Note: the PDK is modified. The flow below ran on IHP SG13G2 with a modified .lib file, in which the cells' delays, pin capacitances and power were randomly rescaled. The results are therefore not those of the original IHP SG13G2. The other PDK files (.lef, .gds, wire RC) are unchanged.

### src/rtl/mem_arbiter_if.sv
// Bus bundle between the arbiter and its requesters/RAM: i-side fetch, d-side load/store, RAM port, timeout flag.
// The slave modport is the arbiter's view; the master modport is the environment (requesters and RAM).
interface mem_arbiter_if #(
    parameter int ADDR_W = 32,
    parameter int DATA_W = 32
);
    logic              iREN;
    logic [ADDR_W-1:0] iaddr;
    logic              iwait;
    logic [DATA_W-1:0] iload;
    logic              dREN;
    logic              dWEN;
    logic [ADDR_W-1:0] daddr;
    logic [DATA_W-1:0] dstore;
    logic              dwait;
    logic [DATA_W-1:0] dload;
    logic              ramREN;
    logic              ramWEN;
    logic [ADDR_W-1:0] ramaddr;
    logic [DATA_W-1:0] ramstore;
    logic [DATA_W-1:0] ramload;
    logic              ramready;
    logic              err;

    modport slave (
        input  iREN, iaddr, dREN, dWEN, daddr, dstore, ramload, ramready,
        output iwait, iload, dwait, dload, ramREN, ramWEN, ramaddr, ramstore, err
    );

    modport master (
        output iREN, iaddr, dREN, dWEN, daddr, dstore, ramload, ramready,
        input  iwait, iload, dwait, dload, ramREN, ramWEN, ramaddr, ramstore, err
    );
endinterface

### src/rtl/mem_arbiter.sv
// Round-robin arbiter sharing one single-port RAM between instruction fetch and load/store.
// Optional MEM_ARB_TIMEOUT_EN: forces completion with all-ones data and an err pulse after TIMEOUT stalled cycles.
module mem_arbiter #(
    parameter int ADDR_W  = 32,
    parameter int DATA_W  = 32,
    parameter int TIMEOUT = 255
) (
    input  logic          CLK,
    input  logic          RST,
    mem_arbiter_if.slave  bus
);
    typedef enum logic [1:0] {IDLE, GRANT_I, GRANT_D} state_t;

    state_t            r_state;
    state_t            w_next;
    logic              r_last_d;
    logic              r_ramREN;
    logic              r_ramWEN;
    logic [ADDR_W-1:0] r_ramaddr;
    logic [DATA_W-1:0] r_ramstore;
    logic [DATA_W-1:0] r_iload;
    logic [DATA_W-1:0] r_dload;
    logic [DATA_W-1:0] w_load;
    logic              w_dreq;
    logic              w_pick_i;
    logic              w_pick_d;
    logic              w_busy;
    logic              w_timeout;
    logic              w_done;

`ifdef MEM_ARB_TIMEOUT_EN
    localparam int CNT_W = ($clog2(TIMEOUT + 1) > 8) ? $clog2(TIMEOUT + 1) : 8;
    logic [CNT_W-1:0] r_cnt;

    always_ff @(posedge CLK or posedge RST) begin
        if (RST) begin
            r_cnt <= '0;
        end else if (w_pick_i || w_pick_d) begin
            r_cnt <= '0;
        end else if (w_busy && !bus.ramready) begin
            r_cnt <= r_cnt + 1'b1;
        end
    end

    // The stalled cycle that would bring the count up to TIMEOUT is the one that gets forced.
    assign w_timeout = w_busy && !bus.ramready && (r_cnt == CNT_W'(TIMEOUT - 1));
`else
    assign w_timeout = 1'b0;
`endif

    assign w_dreq = bus.dREN | bus.dWEN;
    assign w_busy = (r_state != IDLE);
    assign w_done = w_busy && (bus.ramready || w_timeout);
    assign w_load = w_timeout ? {DATA_W{1'b1}} : bus.ramload;

    always_ff @(posedge CLK or posedge RST) begin
        if (RST) r_state <= IDLE;
        else     r_state <= w_next;
    end

    always_comb begin
        w_next   = r_state;
        w_pick_i = 1'b0;
        w_pick_d = 1'b0;
        case (r_state)
            IDLE: begin
                if (bus.iREN && w_dreq) begin
                    w_pick_i = r_last_d;
                    w_pick_d = !r_last_d;
                end else begin
                    w_pick_i = bus.iREN;
                    w_pick_d = w_dreq;
                end
                if (w_pick_i)      w_next = GRANT_I;
                else if (w_pick_d) w_next = GRANT_D;
            end
            GRANT_I, GRANT_D: begin
                if (w_done) w_next = IDLE;
            end
            default: w_next = IDLE;
        endcase
    end

    // RAM-side registers are frozen for the whole grant; requester inputs only matter at grant time.
    always_ff @(posedge CLK or posedge RST) begin
        if (RST) begin
            r_last_d   <= 1'b0;
            r_ramREN   <= 1'b0;
            r_ramWEN   <= 1'b0;
            r_ramaddr  <= '0;
            r_ramstore <= '0;
            r_iload    <= '0;
            r_dload    <= '0;
        end else if (w_pick_i) begin
            r_last_d  <= 1'b0;
            r_ramREN  <= 1'b1;
            r_ramWEN  <= 1'b0;
            r_ramaddr <= bus.iaddr;
        end else if (w_pick_d) begin
            r_last_d   <= 1'b1;
            r_ramREN   <= bus.dREN && !bus.dWEN;
            r_ramWEN   <= bus.dWEN;
            r_ramaddr  <= bus.daddr;
            r_ramstore <= bus.dstore;
        end else if (w_done) begin
            r_ramREN <= 1'b0;
            r_ramWEN <= 1'b0;
            if (r_state == GRANT_I)             r_iload <= w_load;
            if (r_state == GRANT_D && r_ramREN) r_dload <= w_load;
        end
    end

    assign bus.iwait    = bus.iREN && !(r_state == GRANT_I && w_done);
    assign bus.dwait    = w_dreq && !(r_state == GRANT_D && w_done);
    assign bus.iload    = r_iload;
    assign bus.dload    = r_dload;
    assign bus.ramREN   = r_ramREN;
    assign bus.ramWEN   = r_ramWEN;
    assign bus.ramaddr  = r_ramaddr;
    assign bus.ramstore = r_ramstore;
    assign bus.err      = w_timeout;
endmodule

### src/flat_wrapper.sv
// flat-port wrapper written by rule: the top's interface ports become plain ports
module mem_arbiter_flat 
#(
    parameter int ADDR_W  = 32,
    parameter int DATA_W  = 32,
    parameter int TIMEOUT = 255
)
  (CLK, RST, bus_iREN, bus_iaddr, bus_dREN, bus_dWEN, bus_daddr, bus_dstore, bus_ramload, bus_ramready, bus_iwait, bus_iload, bus_dwait, bus_dload, bus_ramREN, bus_ramWEN, bus_ramaddr, bus_ramstore, bus_err);
  mem_arbiter_if #(.ADDR_W(ADDR_W), .DATA_W(DATA_W)) bus_i ();
  input  logic CLK;
  input  logic RST;
  input wire logic [$bits(bus_i.iREN)-1:0] bus_iREN;
  input wire logic [$bits(bus_i.iaddr)-1:0] bus_iaddr;
  input wire logic [$bits(bus_i.dREN)-1:0] bus_dREN;
  input wire logic [$bits(bus_i.dWEN)-1:0] bus_dWEN;
  input wire logic [$bits(bus_i.daddr)-1:0] bus_daddr;
  input wire logic [$bits(bus_i.dstore)-1:0] bus_dstore;
  input wire logic [$bits(bus_i.ramload)-1:0] bus_ramload;
  input wire logic [$bits(bus_i.ramready)-1:0] bus_ramready;
  output wire logic [$bits(bus_i.iwait)-1:0] bus_iwait;
  output wire logic [$bits(bus_i.iload)-1:0] bus_iload;
  output wire logic [$bits(bus_i.dwait)-1:0] bus_dwait;
  output wire logic [$bits(bus_i.dload)-1:0] bus_dload;
  output wire logic [$bits(bus_i.ramREN)-1:0] bus_ramREN;
  output wire logic [$bits(bus_i.ramWEN)-1:0] bus_ramWEN;
  output wire logic [$bits(bus_i.ramaddr)-1:0] bus_ramaddr;
  output wire logic [$bits(bus_i.ramstore)-1:0] bus_ramstore;
  output wire logic [$bits(bus_i.err)-1:0] bus_err;
  assign bus_i.iREN = bus_iREN;
  assign bus_i.iaddr = bus_iaddr;
  assign bus_i.dREN = bus_dREN;
  assign bus_i.dWEN = bus_dWEN;
  assign bus_i.daddr = bus_daddr;
  assign bus_i.dstore = bus_dstore;
  assign bus_i.ramload = bus_ramload;
  assign bus_i.ramready = bus_ramready;
  assign bus_iwait = bus_i.iwait;
  assign bus_iload = bus_i.iload;
  assign bus_dwait = bus_i.dwait;
  assign bus_dload = bus_i.dload;
  assign bus_ramREN = bus_i.ramREN;
  assign bus_ramWEN = bus_i.ramWEN;
  assign bus_ramaddr = bus_i.ramaddr;
  assign bus_ramstore = bus_i.ramstore;
  assign bus_err = bus_i.err;
  mem_arbiter #(.ADDR_W(ADDR_W), .DATA_W(DATA_W), .TIMEOUT(TIMEOUT)) u_core (.CLK(CLK), .RST(RST), .bus(bus_i));
endmodule
### config.mk
export PLATFORM = ihp-sg13g2
export DESIGN_NAME = mem_arbiter_flat
export DESIGN_NICKNAME = d
export VERILOG_FILES = /design/src/rtl/mem_arbiter_if.sv /design/src/rtl/mem_arbiter.sv /design/src/flat_wrapper.sv
export SDC_FILE = /design/constraint.sdc
export NUM_CORES = 1
export LEC_CHECK = 0
export BUFFER_PORTS_ARGS = -buffer_cell sg13g2_buf_2
export CORE_MARGIN = 25
export CORE_UTILIZATION = 50
export DETAILED_ROUTE_END_ITERATION = 12
export LIB_FILES = /design/modified/sg13g2_stdcell_typ_1p20V_25C.lib
export PLACE_DENSITY_LB_ADDON = 0.15
export SLEW_MARGIN = 25
export SYNTH_ARGS = -nofsm -noshare
export SYNTH_HDL_FRONTEND = slang
export SYNTH_SLANG_ARGS = --single-unit
### constraint.sdc
create_clock -name CLK -period 16.35 [get_ports CLK]
set_input_delay 3.27 -clock CLK [delete_from_list [all_inputs] [get_ports CLK]]
set_output_delay 3.27 -clock CLK [all_outputs]
set_load 0.005 [all_outputs]
### ihp-sg13g2_excerpts/config.mk
# Excerpt of ihp-sg13g2/config.mk
# The design's config.mk overrides what is set with ?=.
export DONT_USE_CELLS += \
sg13g2_lgcp_1 \
sg13g2_sighold \
sg13g2_slgcp_1 \
sg13g2_dfrbp_2
export CORE_MARGIN ?= 17.5
export PLACE_DENSITY ?= 0.65
export MIN_ROUTING_LAYER    ?= Metal2
export MAX_ROUTING_LAYER    ?= Metal5
### ihp-sg13g2_excerpts/tech.lef
# Excerpt of ihp-sg13g2/lef/sg13g2_tech.lef
LAYER Metal2
  TYPE ROUTING ;
  DIRECTION VERTICAL ;
  PITCH 0.48 ;
  WIDTH 0.20 ;
END Metal2
LAYER Metal3
  TYPE ROUTING ;
  DIRECTION HORIZONTAL ;
  PITCH 0.42 ;
  WIDTH 0.20 ;
END Metal3
LAYER Metal4
  TYPE ROUTING ;
  DIRECTION VERTICAL ;
  PITCH 0.48 ;
  WIDTH 0.20 ;
END Metal4
LAYER Metal5
  TYPE ROUTING ;
  DIRECTION HORIZONTAL ;
  PITCH 0.42 ;
  WIDTH 0.20 ;
END Metal5
# Excerpt of ihp-sg13g2/lef/sg13g2_stdcell.lef
SITE CoreSite
  CLASS CORE ;
  SIZE 0.48 BY 3.78 ;
END CoreSite
### ihp-sg13g2_excerpts/setRC.tcl
# Excerpt of ihp-sg13g2/setRC.tcl
# kohm/um and pF/um, for estimates until the routed wires are extracted.
set_layer_rc -layer Metal2 -resistance 2.53519E-03 -capacitance 1.69121E-04
set_layer_rc -layer Metal3 -resistance 1.54329E-03 -capacitance 1.82832E-04
set_layer_rc -layer Metal4 -resistance 6.31424E-04 -capacitance 1.66454E-04
set_layer_rc -layer Metal5 -resistance 6.84051E-04 -capacitance 8.57431E-05
set_wire_rc -signal -resistance 2.07259E-03 -capacitance 1.73072E-04
set_wire_rc -clock -resistance 2.48603E-03 -capacitance 1.44812E-04
### ihp-sg13g2_excerpts/modified/cells.lib
/* modified .lib (not the original values) */
/* Excerpt of the modified library that the flow read. Cells: for some kinds of gate, the type with
   the most instances after synthesis of run 1. It also covers part of the worst setup path after
   layout of run 1. Delay tables are given for some arcs of that path, cut to the rows and columns
   near its slews and loads. Further tables are examples, with their first few index points only.
   Everything else is left out. */
/* /design/modified/sg13g2_stdcell_typ_1p20V_25C.lib (modified) */
library (sg13g2_stdcell_typ_1p20V_25C) {
  delay_model : table_lookup;
  capacitive_load_unit (1,pf);
  leakage_power_unit : "1pW";
  time_unit : "1ns";
  voltage_unit : "1V";
  input_threshold_pct_fall : 50;
  input_threshold_pct_rise : 50;
  nom_voltage : 1.2;
  output_threshold_pct_fall : 50;
  output_threshold_pct_rise : 50;
  slew_lower_threshold_pct_fall : 20;
  slew_lower_threshold_pct_rise : 20;
  slew_upper_threshold_pct_fall : 80;
  slew_upper_threshold_pct_rise : 80;
  power_lut_template (POWER_7x7ds1) {
    variable_1 : input_transition_time;
    variable_2 : total_output_net_capacitance;
  }
  lu_table_template (TIMING_DELAY_7x7ds1) {
    variable_1 : input_net_transition;
    variable_2 : total_output_net_capacitance;
  }
  power_lut_template (passive_POWER_7x1ds1) {
    variable_1 : input_transition_time;
  }
  cell (sg13g2_a21oi_1) {
    area : 9.072;
    cell_leakage_power : 97.3055;
    pin (Y) {
      direction : "output";
      function : "!((A1*A2)+B1)";
      max_capacitance : 0.3;
      timing () {
        related_pin : "A1";
        timing_sense : negative_unate;
        timing_type : combinational;
        cell_rise (TIMING_DELAY_7x7ds1) {
          index_1 ("0.0186, 0.0966, 0.174");
          index_2 ("0.001, 0.0234, 0.039");
          values ( \
            "0.087253, 0.332388, 0.499849", \
            "0.135125, 0.392761, 0.561011", \
            "0.16133, 0.443521, 0.613912" \
          );
        }
      }
    }
    pin (A1) {
      direction : "input";
      capacitance : 0.00313448;
      rise_capacitance : 0.00310536;
      fall_capacitance : 0.0031636;
    }
    pin (A2) {
      direction : "input";
      capacitance : 0.00317147;
      rise_capacitance : 0.00321965;
      fall_capacitance : 0.00312329;
    }
    pin (B1) {
      direction : "input";
      capacitance : 0.00299342;
      rise_capacitance : 0.00306675;
      fall_capacitance : 0.0029201;
    }
  }
  cell (sg13g2_and2_1) {
    area : 9.072;
    cell_leakage_power : 100.455;
    pin (X) {
      direction : "output";
      function : "(A*B)";
      max_capacitance : 0.3;
      timing () {
        related_pin : "B";
        timing_sense : positive_unate;
        timing_type : combinational;
        cell_fall (TIMING_DELAY_7x7ds1) {
          index_1 ("0.3294, 0.6408");
          index_2 ("0.001, 0.0234, 0.039");
          values ( \
            "0.306882, 0.431211, 0.501484", \
            "0.397891, 0.535565, 0.605967" \
          );
        }
      }
    }
    pin (A) {
      direction : "input";
      capacitance : 0.00266969;
      rise_capacitance : 0.00267159;
      fall_capacitance : 0.00266778;
    }
    pin (B) {
      direction : "input";
      capacitance : 0.00266293;
      rise_capacitance : 0.00271897;
      fall_capacitance : 0.00260688;
    }
  }
  cell (sg13g2_buf_2) {
    area : 9.072;
    pin (X) {
      direction : "output";
      function : "A";
      max_capacitance : 0.6;
      timing () {
        related_pin : "A";
        timing_sense : positive_unate;
        timing_type : combinational;
        cell_rise (TIMING_DELAY_7x7ds1) {
          index_1 ("0.0186, 0.0966");
          index_2 ("0.001, 0.0468, 0.078");
          values ( \
            "0.0678426, 0.152704, 0.20566", \
            "0.113145, 0.199315, 0.252212" \
          );
        }
        cell_fall (TIMING_DELAY_7x7ds1) {
          index_1 ("0.0186, 0.0966");
          index_2 ("0.001, 0.0468");
          values ( \
            "0.0738677, 0.148307", \
            "0.117768, 0.19378" \
          );
        }
      }
    }
    pin (A) {
      direction : "input";
      capacitance : 0.00335265;
      rise_capacitance : 0.00340864;
      fall_capacitance : 0.00329667;
    }
  }
  cell (sg13g2_buf_4) {
    area : 14.5152;
    cell_leakage_power : 387.957;
    pin (X) {
      direction : "output";
      function : "A";
      max_capacitance : 1.2;
      internal_power () {
        related_pin : "A";
        rise_power (POWER_7x7ds1) {
          index_1 ("0.0186, 0.0966, 0.174");
          index_2 ("0.001, 0.0936");
          values ( \
            "0.0105837, 0.0116286", \
            "0.0104287, 0.0111574", \
            "0.0105915, 0.0110083" \
          );
        }
      }
    }
    pin (A) {
      direction : "input";
      capacitance : 0.00473875;
      rise_capacitance : 0.00493978;
      fall_capacitance : 0.00453774;
    }
  }
  cell (sg13g2_dfrbpq_1) {
    area : 48.9888;
    cell_leakage_power : 510.516;
    pin (Q) {
      direction : "output";
      function : "IQ";
      max_capacitance : 0.3;
      timing () {
        related_pin : "CLK";
        timing_sense : non_unate;
        timing_type : rising_edge;
        cell_rise (TIMING_DELAY_7x7ds1) {
          index_1 ("0.0186, 0.0966, 0.174");
          index_2 ("0.001, 0.0234, 0.039");
          values ( \
            "0.314187, 0.445328, 0.532393", \
            "0.389705, 0.522001, 0.609299", \
            "0.4413, 0.573352, 0.660629" \
          );
        }
      }
    }
    pin (CLK) {
      direction : "input";
      capacitance : 0.00351749;
      rise_capacitance : 0.00377107;
      fall_capacitance : 0.00322165;
      internal_power () {
        rise_power (passive_POWER_7x1ds1) {
          index_1 ("0.0186, 0.0966");
          values ( \
            "0.00839557, 0.00810198" \
          );
        }
      }
    }
    pin (D) {
      direction : "input";
      capacitance : 0.00180292;
      rise_capacitance : 0.0017901;
      fall_capacitance : 0.00181574;
    }
    pin (RESET_B) {
      direction : "input";
      capacitance : 0.00646006;
      rise_capacitance : 0.00647267;
      fall_capacitance : 0.00644954;
    }
    ff (IQ,IQN) {
      clear : "RESET_B'";
      clocked_on : "CLK";
      next_state : "D";
    }
  }
  cell (sg13g2_inv_1) {
    area : 5.4432;
    cell_leakage_power : 43.4722;
    pin (Y) {
      direction : "output";
      function : "!(A)";
      max_capacitance : 0.3;
      timing () {
        related_pin : "A";
        timing_sense : negative_unate;
        timing_type : combinational;
        cell_rise (TIMING_DELAY_7x7ds1) {
          index_1 ("0.0186, 0.0966, 0.174");
          index_2 ("0.001, 0.0234");
          values ( \
            "0.0230325, 0.0950845", \
            "0.0446134, 0.142664", \
            "0.0553944, 0.180354" \
          );
        }
      }
    }
    pin (A) {
      direction : "input";
      capacitance : 0.0029248;
      rise_capacitance : 0.00297758;
      fall_capacitance : 0.00287202;
    }
  }
  cell (sg13g2_mux2_1) {
    area : 18.144;
    cell_leakage_power : 214.315;
    pin (X) {
      direction : "output";
      function : "(!S*A0)+(S*A1)";
      max_capacitance : 0.3;
      timing () {
        related_pin : "A0";
        timing_sense : positive_unate;
        timing_type : combinational;
        cell_rise (TIMING_DELAY_7x7ds1) {
          index_1 ("0.0186, 0.0966, 0.174");
          index_2 ("0.001, 0.0234, 0.039");
          values ( \
            "0.0956479, 0.181146, 0.234887", \
            "0.138643, 0.224544, 0.278402", \
            "0.167901, 0.254883, 0.308914" \
          );
        }
      }
      internal_power () {
        related_pin : "S";
        rise_power (POWER_7x7ds1) {
          index_1 ("0.0186, 0.0966, 0.174");
          index_2 ("0.001, 0.0234");
          values ( \
            "0.00517376, 0.0053907", \
            "0.0051217, 0.00532764", \
            "0.00510391, 0.0052695" \
          );
        }
      }
    }
    pin (A0) {
      direction : "input";
      capacitance : 0.00330885;
      rise_capacitance : 0.00335938;
      fall_capacitance : 0.00325832;
    }
    pin (A1) {
      direction : "input";
      capacitance : 0.00343269;
      rise_capacitance : 0.00348301;
      fall_capacitance : 0.00338236;
    }
    pin (S) {
      direction : "input";
      capacitance : 0.00600987;
      rise_capacitance : 0.00606494;
      fall_capacitance : 0.0059548;
    }
  }
  cell (sg13g2_nand2_1) {
    area : 7.2576;
    cell_leakage_power : 59.3093;
    pin (Y) {
      direction : "output";
      function : "!(A*B)";
      max_capacitance : 0.3;
      timing () {
        related_pin : "A";
        timing_sense : negative_unate;
        timing_type : combinational;
        cell_fall (TIMING_DELAY_7x7ds1) {
          index_1 ("0.0186, 0.0966");
          index_2 ("0.039, 0.0648");
          values ( \
            "0.231096, 0.36055", \
            "0.283118, 0.412768" \
          );
        }
      }
    }
    pin (A) {
      direction : "input";
      capacitance : 0.00383829;
      rise_capacitance : 0.00389376;
      fall_capacitance : 0.00378281;
    }
    pin (B) {
      direction : "input";
      capacitance : 0.0039609;
      rise_capacitance : 0.00411772;
      fall_capacitance : 0.00380407;
    }
  }
  cell (sg13g2_nor2b_2) {
    area : 12.7008;
    cell_leakage_power : 293.502;
    pin (Y) {
      direction : "output";
      function : "!(A+!B_N)";
      max_capacitance : 0.6;
      timing () {
        related_pin : "A";
        timing_sense : negative_unate;
        timing_type : combinational;
        cell_rise (TIMING_DELAY_7x7ds1) {
          index_1 ("0.0186, 0.0966, 0.174");
          index_2 ("0.001, 0.0468");
          values ( \
            "0.0620582, 0.337174", \
            "0.103637, 0.408531", \
            "0.12464, 0.47636" \
          );
        }
      }
    }
    pin (A) {
      direction : "input";
      capacitance : 0.00703285;
      rise_capacitance : 0.0072267;
      fall_capacitance : 0.00683901;
    }
    pin (B_N) {
      direction : "input";
      capacitance : 0.00332378;
      rise_capacitance : 0.00337902;
      fall_capacitance : 0.00326854;
    }
  }
  cell (sg13g2_or2_1) {
    area : 9.072;
    cell_leakage_power : 78.1286;
    pin (X) {
      direction : "output";
      function : "(A+B)";
      max_capacitance : 0.3;
      timing () {
        related_pin : "A";
        timing_sense : positive_unate;
        timing_type : combinational;
        cell_rise (TIMING_DELAY_7x7ds1) {
          index_1 ("0.0186, 0.0966, 0.174");
          index_2 ("0.001, 0.0234");
          values ( \
            "0.072713, 0.15782", \
            "0.120654, 0.206436", \
            "0.151571, 0.238475" \
          );
        }
      }
    }
    pin (A) {
      direction : "input";
      capacitance : 0.00278969;
      rise_capacitance : 0.00277901;
      fall_capacitance : 0.00280035;
    }
    pin (B) {
      direction : "input";
      capacitance : 0.00259575;
      rise_capacitance : 0.00265432;
      fall_capacitance : 0.00253716;
    }
  }
  cell (sg13g2_tielo) {
    area : 7.2576;
    cell_leakage_power : 38.7582;
    pin (L_LO) {
      direction : "output";
      function : "0";
    }
  }
}
(results with the modified .lib)
; Cells and area after synthesis of run 1, for the excerpt's cell types
[synth_cell_usage]
columns = lib_cell, count, total_area_um2
row1 = mux2_1, 161, 2921.2
row2 = dfrbpq_1, 133, 6515.5
row3 = buf_4, 11, 159.7
row4 = nand2_1, 6, 43.5
row5 = inv_1, 4, 21.8
row6 = a21oi_1, 3, 27.2
row7 = and2_1, 2, 18.1
row8 = nor2b_2, 1, 12.7
row9 = or2_1, 1, 9.1
row10 = tielo, 1, 7.3
row11 = other types (12), 19, 346.5
row12 = all cells, 342, 10082.6

; Slew, load and delay along the final worst setup path of run 1
; Loads are pin plus wire capacitance. Wire resistance can move a delay away from a plain table lookup.
[layout_launch]
kind = input port to output port
port_arrival_ns = 3.2700
[layout_path_arcs]
columns = lib_cell, arc, edge_in_out, input_wire_delay_ns, input_transition_ns, fanout, output_load_pF, arc_delay_ns
row1 = buf_2, A->X, rise->rise, 0.0001, 0.0002, 4, 0.0159, 0.0845
row2 = nand2_1, A->Y, rise->fall, 0.0002, 0.0506, 8, 0.0543, 0.3282
row3 = and2_1, B->X, fall->fall, 0.0001, 0.3961, 1, 0.0065, 0.3576
row4 = buf_2, A->X, fall->fall, 0.0001, 0.0811, 1, 0.0107, 0.1251
[layout_path_end]
arrival_time_ns = 4.1660
required_time_ns = 13.0800
setup_slack_ns = 8.9140

(results with the modified .lib)
==> results of run 1 <==
cells by family after synthesis:
family | share of synthesized area, %
muxes | 29.0
DFF | 64.6
AOI/OAI and AO/OA | 0.503
other | 0.0720
and+or+nand+nor | 1.66
buffers and inverters | 4.17
worst max-delay path, cell delays in order:
cell	delay, ps
buf_2	80
nand2_1	330
and2_1	360
buf_2	130
Yosys cell counts, types with 2 or more instances:
library cell	instances
mux2_1	161
nand2_1	6
buf_8	6
nand3b_1	2
inv_1	4
dfrbpq_1	133
and2_1	2
buf_16	2
a21oi_1	3
buf_4	11
report_power, final:
group	switching [mW]	internal [mW]
Combinational	0.148	0.139
Clock	0.139	0.176
Sequential	0.0636	0.506
area by class of cell:
cell class              count  area, sq um  share of cell area [%]
clock buffers              54         1550                    11.1
multi-input cells         184         3140                    22.5
inverters                   4         21.8                   0.156
tie cells                   1         7.26                  0.0520
repair buffers            308         2720                    19.5
flip-flops and latches    133         6520                    46.7
layer usage:
| metal | global-route usage [%] | share of wire, % | vias up |
|---|---|---|---|
| Metal1 | - | - | 2007 |
| Metal3 | 14.2 | 46 | 9 |
| Metal2 | 20.9 | 54 | 1773 |
| Metal4 | 0 | 0.095 | 0 |
| Metal5 | 0 | 0 | - |
registers in the layout, summed over array words and instances, names as in the netlist:
register,count
u_core.bus.ramREN,1
u_core.bus.ramWEN,1
u_core.r_last_d,1
u_core.bus.dload,32
u_core.bus.ramstore,32
u_core.bus.iload,32
u_core.bus.ramaddr,32
u_core.r_state,2
worst min path at each step:
stage | from | endpoint | slack (ps) | depth (start not counted)
2_1_floorplan | u_core.bus.dload[0] | u_core.bus.dload[0] | 560 | 1
3_3_place_gp | u_core.bus.dload[2] | u_core.bus.dload[2] | 570 | 1
3_5_place_dp | u_core.bus.dload[11] | u_core.bus.dload[11] | 570 | 1
4_1_cts | u_core.bus.dload[11] | u_core.bus.dload[11] | 590 | 1
5_1_grt | u_core.bus.dload[25] | u_core.bus.dload[25] | 590 | 1
6_report | u_core.bus.dload[19] | u_core.bus.dload[19] | 580 | 1
metrics by stage:
step           instances  util, %  area [sq um]  power, mW
6_report             684     70.7         13900       1.17
3_5_place_dp         630     62.8         12400      0.866
3_3_place_gp         630     62.8         12400      0.857
2_1_floorplan        342        -         10100      0.723
4_1_cts              684     70.7         13900       1.19
5_1_grt              684     70.7         13900       1.24
==> results.json, run 1 <==
{
  "cp.arrival_ps": 4170,
  "syn_to_final_growth_pct": 38.3,
  "final_cell_mix": "buf_2 (270), mux2_1 (161), dfrbpq_1 (133)",
  "drv_fanout": 1,
  "synth_top_area_cell": "dfrbpq_1",
  "clockRootBuffer": "buf_8",
  "clock_latency_ps": 510,
  "grt_max_degree": 17,
  "fin_setup_tns_ps": 0,
  "via_per_inst": 5.54,
  "ant_nets": 0,
  "worstHoldPathType": "flop to flop",
  "tightest_slew_ps": 778,
  "fin_crit_ps": 7440,
  "setup_violations": 0,
  "io_pins": 267,
  "required_ps": 13080,
  "final_max_slew_viol_count": 0,
  "skew_ps": 17.1,
  "yosysTopAreaCellShare_pct": 64.6,
  "num_vias": 3789,
  "die_x_microns": 192,
  "timing.hold.ws_ps": 585,
  "layout_setup_ws_ps": 8910,
  "vdd.ir_drop.worst_mv": 0.809,
  "numCtsBuffers": 49,
  "drt-metal2-wl_microns": 13000,
  "cts_tree": "built",
  "synth.area.top_cells": "dfrbpq_1 (65%), mux2_1 (29%), buf_4 (1.6%), buf_8 (1.4%), buf_16 (0.90%)",
  "dieArea_sq_um": 36900,
  "syn-cell-area_sq_um": 10100,
  "relSlewSlack_pct": 69.0,
  "ff2ff_setup_slack_ps": 13590,
  "synth_flop_cell": "dfrbpq_1",
  "timing.rr.end": "u_core.bus.ramaddr[3]",
  "violations": "fanout limit",
  "io_buffer_count": 265,
  "antenna_found_initial": 0,
  "fin_crit_sh_pct": 45.5,
  "dr.pass1.iters": 4,
  "status": "finished with violations",
  "synth_warnings": 1,
  "h-tree-depth": 5,
  "worstSetupEndpoint": "bus_iwait",
  "gp_congestion": 0.606,
  "grt.overflow.total": 0,
  "critPathKind": "input port to output port",
  "p_per_area_nw_per_um2": 84.0,
  "syn_nets": 476,
  "die_y_microns": 192,
  "timing.fmax_mhz": 134,
  "placeableCoreArea_sq_um": 19700,
  "nFillCells": 835,
  "crit_start": "bus_ramready",
  "wl_metal4_microns": 23,
  "grt_pass1_wl_microns": 34000,
  "post-place-ws_ps": 8900,
  "clk_pin_slew_ps": 30,
  "total_leakage_power_nw": 411,
  "synth_area_per_cell_sq_um": 29.5,
  "ys_seq_area_share_pct": 64.6,
  "clk_path_buf_depth": 3,
  "cap_violations": 0,
  "drtIter0Drc": 121,
  "rsz0062_at_grt": "no",
  "n_antenna_cell": 0,
  "final_common_cell": "buf_2",
  "postCtsSetupBuffers": 0,
  "dr_wl_metal3_microns": 11200,
  "grt_pass1_vias": 4355,
  "cts_sinks": 133,
  "worstReg2RegStart": "u_core.r_state[0]",
  "drc": 0,
  "rows": 37,
  "grt_usage_pct": 8.59,
  "post_drt_wl_per_cell_microns": 35.4,
  "hold_viol": 0,
  "crit_fanout": 8,
  "tap_cells": 0,
  "synth_seq_cells": 133,
  "cts_resized": 0,
  "drt-total-wl_microns": 24200,
  "drive_above_1_share_pct": 46.9,
  "nets": 815,
  "place_hpwl_microns": 19900,
  "yosysUniqueCellTypes": 22,
  "end_kind": "output port",
  "cp-start-kind": "input port",
  "synthCells": 342,
  "holdBufCountCts": 0,
  "r2r_cells": 6,
  "start_util_pct": 51.1
}
Power figures use the tool's default switching activity.
==> run 2: changes to the inputs <==
ABC_AREA = 1   (was default)
CORE_UTILIZATION = 45   (was 50)
clock period = 6.3 ns   (was 16.35 ns; I/O delays follow)
(results with the modified .lib)
==> results.json, run 2 <==
{
  "drc": 0,
  "start_util_pct": 46.5,
  "post_drt_wl_per_cell_microns": 28.5,
  "dieArea_sq_um": 42200,
  "power_frac_comb_pct": 27.6,
  "cts_resized": 0,
  "placeableCoreArea_sq_um": 23400,
  "rsz0062_at_grt": "no",
  "synth_flop_cell": "dfrbpq_1",
  "antenna_found_initial": 0,
  "place_hpwl_microns": 24100,
  "relSlewSlack_pct": 82.2,
  "final_util_pct": 63.7,
  "syn-cell-area_sq_um": 10900,
  "worstHoldPathType": "flop to flop",
  "tap_cells": 0,
  "total_leakage_power_nw": 512,
  "cts_sinks": 133,
  "grt_max_degree": 17,
  "dr.pass1.iters": 5,
  "clockRootBuffer": "buf_8",
  "status": "finished with violations",
  "layout_setup_ws_ps": 2960,
  "grt_pass1_vias": 6027,
  "io_buffer_count": 265,
  "clk_path_buf_depth": 3,
  "violations": "fanout limit",
  "yosysTopAreaCellShare_pct": 59.9,
  "crit_family": "buffers and inverters",
  "synthTopCellsByCount": "nand2_1 (173), dfrbpq_1 (133), inv_1 (104), o21ai_1 (100), nand3_1 (71)",
  "required_ps": 5040,
  "clock_latency_ps": 510,
  "setup_violations": 0,
  "synth.area.top_cells": "dfrbpq_1 (60%), nand2_1 (12%), o21ai_1 (8.3%), nand3_1 (5.9%), inv_1 (5.2%)",
  "layout.cells.non_filler": 1025,
  "fin_crit_ps": 3340,
  "switching_share_pct": 35.4,
  "syn_nets": 805,
  "final_cell_mix": "buf_2 (270), nand2_1 (173), dfrbpq_1 (133)",
  "cap_violations": 0,
  "cp_slowest_stage_delay_ps": 270,
  "top_usage_layer": "Metal2",
  "nFillCells": 1214,
  "via_per_inst": 5.46,
  "grt_pass1_wl_microns": 43600,
  "p_per_area_nw_per_um2": 211,
  "rows": 40,
  "final_max_slew_viol_count": 0,
  "tightest_slew_ps": 446,
  "holdBufCountCts": 0,
  "hold_viol": 0,
  "num_vias": 5593,
  "ant_nets": 0,
  "n_antenna_cell": 0,
  "grt.overflow.total": 0,
  "drtIter0Drc": 372,
  "grtUsagemetal3_pct": 15.4,
  "vdd.ir_drop.worst_mv": 2.35,
  "crit_slowest_cell": "buf_1",
  "postCtsSetupBuffers": 0,
  "cp-start-kind": "input port",
  "die_y_microns": 205,
  "ys_seq_area_share_pct": 59.9,
  "yosysUniqueCellTypes": 15,
  "drv_fanout": 1,
  "drt-total-wl_microns": 29200,
  "p_int_mw": 2.03,
  "h-tree-depth": 5,
  "grt_usage_pct": 9.23,
  "grt.metal2_usage_pct": 22.1,
  "final_common_cell": "buf_2",
  "fin_setup_tns_ps": 0,
  "gp_congestion": 0.621,
  "crit_fanout": 8,
  "seq_power_share_pct": 46.4,
  "drive_above_1_share_pct": 31.7,
  "design_area_sq_um": 14900,
  "post-place-ws_ps": 2620,
  "p_switching_mw": 1.11,
  "clkPwrFrac_pct": 26.1,
  "die_x_microns": 205,
  "numCtsBuffers": 49,
  "skew_ps": 11.3,
  "io_pins": 267,
  "cp.arrival_ps": 2080,
  "numPlacedInstances": 971,
  "path_cells": "buf_2, inv_2, nand2_1, buf_1, nand2_1, inv_1, buf_2",
  "synth_warnings": 1,
  "syn_to_final_growth_pct": 36.8,
  "critPathKind": "input port to output port",
  "nets": 1156,
  "fin_crit_sh_pct": 53.0,
  "synthCells": 671,
  "synth_most_common_cell": "nand2_1",
  "synth_seq_cells": 133,
  "cts_tree": "built",
  "clk_pin_slew_ps": 30,
  "dpl_cell_area_sq_um": 13300,
  "end_kind": "output port",
  "metal4_usage_pct": 0.0209,
  "multiInputGateArea_sq_um": 3190,
  "synth_top_area_cell": "dfrbpq_1",
  "regArea_sq_um": 6520,
  "timing.fmax_mhz": 300,
  "worstPathBufferInverterCount": 5,
  "synth_area_per_cell_sq_um": 16.2
}
run 2: changes by cell type in the layout (fill, tap and decap cells not counted), sizes merged, moves of 3 or more:
cell	previous run	this run
nand2	6	174
mux2	161	0
inv	4	109
o21ai	0	100
nand3	1	71
buf	362	402
nand4	0	32
a21oi	3	0
nand2b	0	3
run 2: layer usage:
metal	wire, microns	part of all wire, %	vias up
Metal2	15200	52	2569
Metal1	-	-	2955
Metal4	366	1.3	0
Metal3	13700	47	69
Metal5	0	0	-
run 2: final timing paths:
kind	startpoint	depth (start not counted)	endpoint	slack [ps]
setup / recovery	bus_dWEN	7	bus_dwait	2960
hold / removal	u_core.bus.dload[16]	2	u_core.bus.dload[16]	550
setup reg to reg	u_core.r_last_d	9	u_core.bus.ramstore[25]	3650
hold reg to reg	u_core.bus.dload[16]	2	u_core.bus.dload[16]	550
max in group asynchronous	RST	6	u_core.bus.iload[6]	3640
min in group asynchronous	RST	2	u_core.bus.ramstore[15]	1230
run 2: power by group through the flow:
stage	sequential (mW)	combinational [mW]	clock, mW
after floorplan	1.43	0.492	0
after global placement	1.46	0.846	0
after CTS	1.46	0.880	0.828
after detailed placement	1.46	0.878	0
after global routing	1.48	0.990	0.872
final	1.46	0.865	0.818
run 2: final cells by class:
cell class / instances / share of cell area [%]
inverter: 109 / 4.12
tie: 1 / 0.0488
sequential: 133 / 43.8
clock buffer: 54 / 10.4
multi-input combinational: 380 / 21.5
timing repair buffer: 348 / 20.2
run 2: cells by family after synthesis:
group | synth area share [%]
compound gates | 8.34
buf+inv | 10.7
flops | 59.9
other cells | 0.0667
simple gates | 21.0
run 2: through the flow:
step           power [mW]  hold slack [ps]
3_3_place_gp         2.30              531
3_5_place_dp         2.34              538
6_report             3.14              548
5_1_grt              3.35              577
2_1_floorplan        1.93              523
4_1_cts              3.17              556
run 2: worst reg2reg max path, delay by kind of cell, from the launching register on:
| family | cells | stage delay, ps |
|---|---|---|
| simple gates | 3 | 740 |
| compound gates | 1 | 60 |
| buf+inv | 5 | 1170 |
| flops | 1 | 420 |
